--- src/rtl/fetch_unit.sv ---
// fetch_unit: RV32 instruction fetch sequencer with prefetch FIFO, redirect flush and halt
module fetch_unit #(
  parameter logic [31:0] RESET_PC = 32'h0000_0000,
  parameter int DEPTH = 2
) (
  input  logic        clk,
  input  logic        reset,
  output logic [31:0] imem_addr,
  input  logic [31:0] imem_data,
  input  logic        redirect,
  input  logic [31:0] redirect_pc,
  input  logic        halt,
  output logic        instr_valid,
  input  logic        instr_ready,
  output logic [31:0] instr,
  output logic [31:0] instr_pc,
  output logic        halted
);
  localparam int AW = $clog2(DEPTH);
  localparam int CW = AW + 1;
  localparam logic [CW-1:0] FULL = CW'(DEPTH);
  typedef enum logic [1:0] {BOOT, RUN, HALTED} state_t;
  state_t state, state_n;
  logic [31:0] fetch_pc;
  logic [AW-1:0] rd_ptr, wr_ptr;
  logic [CW-1:0] count;
  logic [31:0] buf_pc [DEPTH];
  logic [31:0] buf_instr [DEPTH];
  logic pop, push, flush, unused;
  assign pop = instr_valid && instr_ready;
  assign flush = redirect && state != BOOT;
  assign push = state == RUN && !redirect && !halt && (count != FULL || pop);
  assign imem_addr = fetch_pc;
  assign instr_valid = count != '0;
  assign instr = buf_instr[rd_ptr];
  assign instr_pc = buf_pc[rd_ptr];
  assign halted = state == HALTED && count == '0;
  assign unused = ^redirect_pc[1:0];
  // BOOT always enters RUN; otherwise halt without redirect parks in HALTED
  always_comb state_n = (state != BOOT && !redirect && halt) ? HALTED : RUN;
  // state, PC, pointers and occupancy; redirect flushes after any same-cycle pop
  always_ff @(posedge clk) begin
    if (reset) begin
      state <= BOOT;
      fetch_pc <= RESET_PC;
      rd_ptr <= '0;
      wr_ptr <= '0;
      count <= '0;
    end else begin
      state <= state_n;
      if (flush) begin
        fetch_pc <= {redirect_pc[31:2], 2'b00};
        rd_ptr <= '0;
        wr_ptr <= '0;
        count <= '0;
      end else begin
        fetch_pc <= push ? fetch_pc + 32'd4 : fetch_pc;
        wr_ptr <= push ? wr_ptr + 1'b1 : wr_ptr;
        rd_ptr <= pop ? rd_ptr + 1'b1 : rd_ptr;
        count <= count + CW'(push) - CW'(pop);
      end
    end
  end
  // FIFO storage; contents are qualified by count so need no reset
  always_ff @(posedge clk) begin
    if (push) begin
      buf_pc[wr_ptr] <= fetch_pc;
      buf_instr[wr_ptr] <= imem_data;
    end
  end
endmodule

--- config.mk ---
export PLATFORM = asap7
export DESIGN_NAME = fetch_unit
export DESIGN_NICKNAME = d
export VERILOG_FILES = /design/src/rtl/fetch_unit.sv
export SDC_FILE = /design/constraint.sdc
export NUM_CORES = 1
export LEC_CHECK = 0
export BUFFER_PORTS_ARGS = -buffer_cell BUFx2_ASAP7_75t_R
export CORE_MARGIN = 0.5
export CORE_UTILIZATION = 56
export CORNER = BC
export CTS_CLUSTER_SIZE = 16
export DETAILED_ROUTE_END_ITERATION = 12
export PLACE_DENSITY = 0.82
export SYNTH_ARGS = -nofsm -noshare
export SYNTH_HDL_FRONTEND = slang
export SYNTH_SLANG_ARGS = --single-unit
--- constraint.sdc ---
# times in ps, capacitances in fF
create_clock -name clk -period 310 [get_ports clk]
set_input_delay 93 -clock clk [delete_from_list [all_inputs] [get_ports clk]]
set_output_delay 93 -clock clk [all_outputs]
set_load 0.5 [all_outputs]
==> impl_metrics.tcl, run 1 <==
set metrics [dict create \
    wl_m4_um 243 \
    relSlewSlack 0.772 \
    gp_congestion 0.555 \
    antennaDiodeCount 0 \
    setup_viol 0 \
    fp.dieArea_um2 227 \
    fin_crit_sh 0.959 \
    use_m3 0.215 \
    grt_pass1_vias 7317 \
    firstDrtPassIters 3 \
    dieHeight_um 15.1 \
    routed_via_density 6.90 \
    p_per_area_mw_per_mm2 20400 \
    drive_gt1_frac 0.437 \
    skew_ps 4.92 \
    dp.cells 1125 \
    avgSynthCellArea_um2 0.123 \
    grt.overflow.total 0 \
    dp.final_hpwl_mm 1.45 \
    num_rows 51 \
    ant_nets 0 \
    cts_buffers 17 \
    grt.m4_usage 0.0312 \
    grt.total_usage 0.113 \
    yosys_warnings 1 \
    layout_common_cells "160 x DFFHQNx1, 160 x BUFx2, 143 x OA21x2" \
    grt_busiest_layer "M2" \
    cts_tree "done" \
    crit_arrival_ps 204 \
    synth.distinct_cells 31 \
    clk_latency_ps 63 \
    hp-class "in -> reg" \
    cts_buffer_depth 2 \
    place_ws_ps 11.8 \
    status "completed" \
    drt-total-wl_mm 2.06 \
    cts_hold_buf 0 \
    period_minus_slack_ps 297 \
    first_iter_violations 197 \
    wire_per_inst_um 1.78 \
    setup_tns_ps 0 \
    tightestPinTransition_ps 72.9 \
    clock-sinks 161 \
    seq_area_um2 47.0 \
    setup_slack_ps 12.7 \
    critPathMaxFanout 19 \
    multiInputGateArea_um2 54.7 \
    grt_max_degree 42 \
    endpoint_kind "output port" \
    seq_area_frac_synth 0.424 \
    wl_m2_um 795 \
    cts_setup_buffers 1 \
    power.leakage_nw 84.5 \
    required_ps 217 \
    hold_viol 0 \
    worstSetupPathType "reg -> out" \
    rsz0062_at_grt "false" \
    die_w_um 15.1 \
    instances_no_fill 1158 \
    max_freq_ghz 3.36 \
    portBuffers 160 \
    vias 7994 \
    cap_violations 0 \
    vdd_drop_max_mv 6.87 \
    nFillCells 1028 \
    synthCells 901 \
    dr_wl_m3_um 951 \
    synth-seq-cells 161 \
    post_synth_instance_area_um2 111 \
    use_m2 0.272 \
    drv_slew 0 \
    htreeDepth 4 \
    ctsResizeCount 0 \
    core_area_um2 193 \
    syn_to_final_growth_pct 17.5 \
    initial_core_util 0.575 \
    clkTransAtPathRegs_ps 15 \
    clock-root-buffer "BUFx4" \
    worstSetupStartpointType "flop" \
    route.detailed.drc 0 \
    grt_pass1_wl_mm 3.33 \
    pin_count 167 \
    nNetsFinal 1112 \
]
[area by class of cell]
| type | count | area share |
|---|---|---|
| clock buffer | 24 | 0.0447 |
| clock inverter | 8 | 0.00796 |
| inverter | 102 | 0.0343 |
| multi-input combinational | 576 | 0.420 |
| sequential | 161 | 0.361 |
| tap | 102 | 0.0229 |
| tie | 4 | 0.00135 |
| timing repair buffer | 181 | 0.107 |
[cells in the mapped netlist (all sizes together)]
cell / instances / share of area
OR3: 23 / 0.019
AO221: 1 / 0.0013
OR4: 13 / 0.012
OR5: 5 / 0.0053
OR2: 41 / 0.033
AO22: 1 / 0.0012
AND2: 45 / 0.036
OA211: 4 / 0.0042
XNOR2: 8 / 0.012
AND3: 30 / 0.024
AO32: 11 / 0.012
OA21: 143 / 0.13
AO21: 87 / 0.069
OAI22: 1 / 0.0013
NAND2: 102 / 0.081
TIELO: 1 / 0.00039
INV: 102 / 0.040
OAI21: 8 / 0.0084
BUF: 61 / 0.042
AOI211: 1 / 0.0016
NOR2: 46 / 0.036
DFFHQN: 161 / 0.42
AOI21: 3 / 0.0032
AND4: 3 / 0.0028
[path summary, 6_finish.rpt]
| path | startpoint | to | slack, ps | cells after the start |
|---|---|---|---|---|
| setup / recovery | flop | instr_pc[10] | 13 | 4 |
| hold / removal | reset | imem_addr[21]$_SDFFE_PP0P_ | 42 | 2 |
| hold reg to reg | buf_pc[1][29]$_DFFE_PP_ | buf_pc[1][29]$_DFFE_PP_ | 47 | 2 |
| setup reg to reg | imem_addr[5]$_SDFFE_PP0P_ | imem_addr[26]$_SDFFE_PP0P_ | 55 | 6 |
[flip-flops by register name, indices dropped and copies added (netlist names), named ones only]
| name | flops |
|---|---|
| rd_ptr | 1 |
| count | 2 |
| buf_pc | 60 |
| buf_instr | 64 |
| imem_addr | 30 |
| wr_ptr | 1 |
| state | 2 |
[kinds of logic after synthesis]
| family | synth area share |
|---|---|
| xor gates and xnor gates | 0.0116 |
| buffers and inverters | 0.0826 |
| other | 0.000395 |
| and+or+nand+nor | 0.248 |
| DFF | 0.424 |
| AOI/OAI and AO/OA | 0.233 |
[metal layers]
metal | share of wire | vias up
M1 | - | 3221
M2 | 0.39 | 4193
M3 | 0.46 | 487
M4 | 0.12 | 93
M5 | 0.033 | 0
M6 | 0 | 0
M7 | 0 | -
[power breakdown]
part	total (W)	internal (W)	switching, W
combinational	0.000629	0.000402	0.000227
clock	0.000893	0.000560	0.000333
sequential	0.00114	0.00104	0.0000956
[worst max-delay path: stages, from the launching register on]
cell      delay, ps
DFFHQNx3         60
BUFx3            33
NAND2x1          14
OA21x2           17
BUFx2            13
[metrics by stage]
| step | hold WS [ps] | util | total power (W) | area (µm²) |
|---|---|---|---|---|
| floorplan | 45.4 | - | 0.00164 | 111 |
| global placement | 46.3 | 0.639 | 0.00178 | 123 |
| detailed placement | 46.0 | 0.639 | 0.00179 | 123 |
| CTS | 41.3 | 0.675 | 0.00267 | 130 |
| global route | 40.2 | 0.675 | 0.00273 | 130 |
| finish | 42.1 | 0.675 | 0.00266 | 130 |
Power figures use the tool's default switching activity.
==> run 2: changes to the inputs <==
--- a/config.mk
+++ b/config.mk
@@ -7,11 +7,11 @@
 export LEC_CHECK = 0
 export BUFFER_PORTS_ARGS = -buffer_cell BUFx2_ASAP7_75t_R
 export CORE_MARGIN = 0.5
-export CORE_UTILIZATION = 56
+export CORE_UTILIZATION = 44
 export CORNER = BC
 export CTS_CLUSTER_SIZE = 16
 export DETAILED_ROUTE_END_ITERATION = 12
-export PLACE_DENSITY = 0.82
+export PLACE_DENSITY = 0.67
 export SYNTH_ARGS = -nofsm -noshare
 export SYNTH_HDL_FRONTEND = slang
 export SYNTH_SLANG_ARGS = --single-unit
==> impl_metrics.tcl, run 2 (same netlist as run 1, synthesis figures left out) <==
set metrics [dict create \
    tightestPinTransition_ps 86.5 \
    placed_area_um2 123 \
    num_rows 58 \
    whs_ps 43.1 \
    dp.final_hpwl_mm 1.51 \
    drive_gt1_frac 0.437 \
    die_w_um 16.9 \
    relSlewSlack 0.730 \
    layout_common_cells "161 x BUFx2, 160 x DFFHQNx1, 143 x OA21x2" \
    fin_crit_sh 0.975 \
    p_comb_frac 0.235 \
    cap_violations 0 \
    dieHeight_um 16.9 \
    power.leakage_nw 84.9 \
    rsz0062_at_grt "false" \
    setup_viol 0 \
    pin_count 167 \
    grt.total_usage 0.0930 \
    ant_nets 0 \
    drt-total-wl_mm 2.15 \
    pwr-share-clk 0.341 \
    critPathMaxFanout 40 \
    swShare 0.240 \
    cts_buffer_depth 2 \
    status "completed" \
    final_area_um2 131 \
    grt_pass1_vias 7205 \
    vias 7843 \
    worstSetupStartpointType "flop" \
    gp_congestion 0.533 \
    pwr-share-seq 0.424 \
    crit_arrival_ps 209 \
    path_cells "BUFx6f, NAND2x1, OA21x2, BUFx2" \
    clock-sinks 161 \
    mostFrequentLayoutCell "BUFx2" \
    max_freq_ghz 3.31 \
    clk_latency_ps 63 \
    grt_max_degree 44 \
    internal-power_w 0.00203 \
    fp.dieArea_um2 284 \
    firstDrtPassIters 4 \
    syn_to_final_growth_pct 18.0 \
    vdd_drop_max_mv 6.20 \
    worstSetupPathType "reg -> out" \
    grt.overflow.total 0 \
    period_minus_slack_ps 302 \
    slowest_stage "DFFHQNx3" \
    core_area_um2 248 \
    endpoint_kind "output port" \
    initial_core_util 0.447 \
    clock-root-buffer "BUFx4" \
    largest_reg_flops 64 \
    hold_viol 0 \
    routed_via_density 6.69 \
    hp-class "in -> reg" \
    largest_register "buf_instr" \
    cts_tree "done" \
    required_ps 217 \
    first_iter_violations 124 \
    setup_tns_ps 0 \
    switchingPower_w 0.000643 \
    slowest_delay_ps 57 \
    htreeDepth 4 \
    drv_slew 0 \
    clkTransAtPathRegs_ps 15 \
    grt_pass1_wl_mm 3.42 \
    p_per_area_mw_per_mm2 20500 \
    antennaDiodeCount 0 \
    wire_per_inst_um 1.83 \
    route.detailed.drc 0 \
    crit_buf_inv 2 \
    portBuffers 160 \
    path_delay_family "flip-flops" \
    skew_ps 4.84 \
    nNetsFinal 1112 \
    cts_buffers 17 \
]
[run 2: cell types whose count changed in the layout (fill, tap and decap cells not counted), sizes merged]
cell	change
INV	-4
BUF	+4
[run 2: worst register-to-register path, delay by kind of cell (launching register included)]
kind	cells	stage delay (ps)
AOI/OAI and AO/OA	2	43
and+or+nand+nor	4	163
DFF	1	47
[run 2: path summary, 6_finish.rpt]
path / startpoint / to / slack, ps / cells past startpoint
min: imem_data[28] / buf_instr[1][28]$_DFFE_PP_ / 43 / 2
min reg2reg: buf_pc[1][20]$_DFFE_PP_ / buf_pc[1][20]$_DFFE_PP_ / 47 / 2
max: flop / instr[13] / 8 / 4
max reg2reg: imem_addr[8]$_SDFFE_PP0P_ / imem_addr[22]$_SDFFE_PP0P_ / 53 / 6
[run 2: metal layers]
layer  global-route usage  vias up  wire length (µm)
M5                 0.0206        0                54
M1                      -     3221                 -
M7                      0        -                 0
M4                 0.0329       89               204
M3                  0.177      401               978
M6                      0        0                 0
M2                  0.226     4132               914
[run 2: final cells by class]
| class | instances | area [µm²] |
|---|---|---|
| clock inverters | 4 | 0.627 |
| well taps | 116 | 3.38 |
| multi-input cells | 576 | 54.7 |
| repair buffers | 181 | 14.0 |
| fillers | 1327 | 117 |
| tie cells | 4 | 0.175 |
| flip-flops and latches | 161 | 47.0 |
| inverters | 102 | 4.46 |
| clock buffers | 28 | 6.36 |
[run 2: power groups by stage]
stage	Sequential (W)	Combinational, W	Clock (W)
2_1_floorplan	0.00115	0.000488	0
3_3_place_gp	0.00116	0.000626	0
3_5_place_dp	0.00116	0.000629	0
4_1_cts	0.00114	0.000633	0.000922
5_1_grt	0.00114	0.000660	0.000947
6_report	0.00114	0.000629	0.000914
[run 2: what timing repair did]
| action | CTS | global route |
|---|---|---|
| pin swaps | 0 | 0 |
| resized for setup | 1 | 0 |
| setup buffers | 1 | 1 |
| hold buffers | 0 | 0 |
| endpoints found under the setup margin | 50 | 6 |
[run 2: through the flow]
step                std cells  setup WS [ps]  utilization  power, W
floorplan                 904           44.0            -   0.00164
global placement         1138           13.5        0.498   0.00179
detailed placement       1138           12.0        0.498   0.00179
CTS                      1171           11.5        0.527   0.00269
global route             1172           3.86        0.527   0.00275
finish                   1172           7.62        0.527   0.00268
==> run 3: changes to the inputs <==
--- a/config.mk
+++ b/config.mk
@@ -6,6 +6,8 @@
 export NUM_CORES = 1
 export LEC_CHECK = 0
 export BUFFER_PORTS_ARGS = -buffer_cell BUFx2_ASAP7_75t_R
+export CAP_MARGIN = 20
+export CORE_ASPECT_RATIO = 0.5
 export CORE_MARGIN = 0.5
 export CORE_UTILIZATION = 44
 export CORNER = BC
==> impl_metrics.tcl, run 3 (same netlist as run 1, synthesis figures left out) <==
set metrics [dict create \
    dp.final_hpwl_mm 1.58 \
    initial_core_util 0.447 \
    p_per_area_mw_per_mm2 21300 \
    required_ps 217 \
    endpoint_kind "output port" \
    setup_slack_ps -2.02 \
    setup_viol 9 \
    final_core_util 0.530 \
    hp-class "in -> reg" \
    pin_count 167 \
    internal-power_w 0.00212 \
    cts_tree "done" \
    grt.overflow.total 0 \
    cap_violations 0 \
    routed_via_density 7.03 \
    crit_arrival_ps 219 \
    htreeDepth 4 \
    status "finished, violations left" \
    worstSetupStartpointType "flop" \
    firstDrtPassIters 3 \
    syn_to_final_growth_pct 18.6 \
    cts_hold_buf 0 \
    gp_congestion 0.547 \
    whs_ps 44.5 \
    first_iter_violations 160 \
    portBuffers 160 \
    core_area_um2 247 \
    grt.total_usage 0.0955 \
    tightestPinTransition_ps 85.3 \
    clock-root-buffer "BUFx8" \
    num_rows 41 \
    switchingPower_w 0.000674 \
    cts_buffer_depth 2 \
    setup_tns_ps -11.9 \
    cts_buffers 17 \
    drt-total-wl_mm 2.22 \
    nFillCells 1301 \
    worstSetupPathType "reg -> out" \
    pwr-share-seq 0.409 \
    largest_register "buf_instr" \
    mostFrequentLayoutCell "BUFx2" \
    grt_pass1_wl_mm 3.52 \
    dieHeight_um 12.2 \
    critPathMaxFanout 40 \
    largest_reg_flops 64 \
    fin_crit_sh 1.01 \
    layout_common_cells "162 x BUFx2, 160 x DFFHQNx1, 143 x OA21x2" \
    swShare 0.241 \
    max_freq_ghz 3.20 \
    clk_latency_ps 60 \
    nNetsFinal 1114 \
    ant_nets 0 \
    relSlewSlack 0.734 \
    failed_checks "setup timing" \
    wire_per_inst_um 1.95 \
    period_minus_slack_ps 312 \
    power_w 0.00280 \
    antennaDiodeCount 0 \
    die_w_um 23.4 \
    vdd_drop_max_mv 7.56 \
    hold_viol 0 \
    clock-sinks 161 \
    rsz0062_at_grt "true" \
    grt_max_degree 65 \
    drive_gt1_frac 0.445 \
    grt_pass1_vias 7473 \
    fp.dieArea_um2 286 \
    skew_ps 5.61 \
    pwr-share-clk 0.364 \
    vias 8009 \
    drv_slew 0 \
    power.leakage_nw 87.7 \
    route.detailed.drc 0 \
    p_comb_frac 0.227 \
    clkTransAtPathRegs_ps 11 \
]
-- run 3: cell types whose count changed in the layout (fill, tap and decap cells not counted), moves of 3 or more --
cell,delta
BUFx16f,+17
BUFx10,-16
NAND2x1,-8
NAND2x2,+8
BUFx3,+6
BUFx6f,-4
INVx3,+3
-- run 3: worst max-delay path, stage by stage, from the launching register on --
cell	delay [ps]
DFFHQNx3	56
BUFx3	19
BUFx6f	20
NAND2x1	17
OA21x2	18
BUFx2	13
-- run 3: path summary, 6_finish.rpt --
kind / start / to / slack [ps] / cells past startpoint
worst max-delay path: flop / instr[4] / -2 / 5
worst min-delay path: imem_data[16] / buf_instr[0][16]$_DFFE_PP_ / 45 / 2
worst max register to register: imem_addr[8]$_SDFFE_PP0P_ / imem_addr[22]$_SDFFE_PP0P_ / 51 / 6
worst min register to register: buf_pc[1][30]$_DFFE_PP_ / buf_pc[1][30]$_DFFE_PP_ / 47 / 2
-- run 3: final cells by class --
cell class              count  area (µm²)  share of cell area
multi-input cells         576        55.1               0.420
tie cells                   4       0.175             0.00133
inverters                 102        4.46              0.0340
clock inverters             5       0.394             0.00300
clock buffers              27        7.25              0.0552
well taps                  82        2.39              0.0182
repair buffers            183        14.5               0.111
flip-flops and latches    161        47.0               0.358
-- run 3: routing by layer --
layer	track usage	wire, µm	vias up
M1	-	-	3225
M5	0.0286	94	0
M7	0	0	-
M4	0.0336	174	148
M6	0	0	0
M3	0.180	1020	421
M2	0.226	933	4215
-- run 3: repair_timing --
item | 4_1_cts | 5_1_grt
setup buffers | 1 | 2
cloned | 0 | 1
setup endpoints to repair | 13 | 20
pin swaps | 0 | 1
gates resized for setup | 0 | 9
-- run 3: power by group through the flow --
stage / Clock [W] / Sequential (W) / Combinational [W]
global route: 0.00105 / 0.00115 / 0.000668
detailed placement: 0 / 0.00116 / 0.000631
global placement: 0 / 0.00116 / 0.000625
floorplan: 0 / 0.00115 / 0.000488
CTS: 0.00103 / 0.00114 / 0.000635
finish: 0.00102 / 0.00114 / 0.000635
-- run 3: stage by stage --
stage	area [µm²]	std cells	setup slack (ps)
after global routing	131	1140	-9.78
after floorplan	111	904	44.0
final	131	1140	-2.02
after detailed placement	123	1104	21.6
after global placement	123	1104	21.8
after CTS	130	1137	11.3
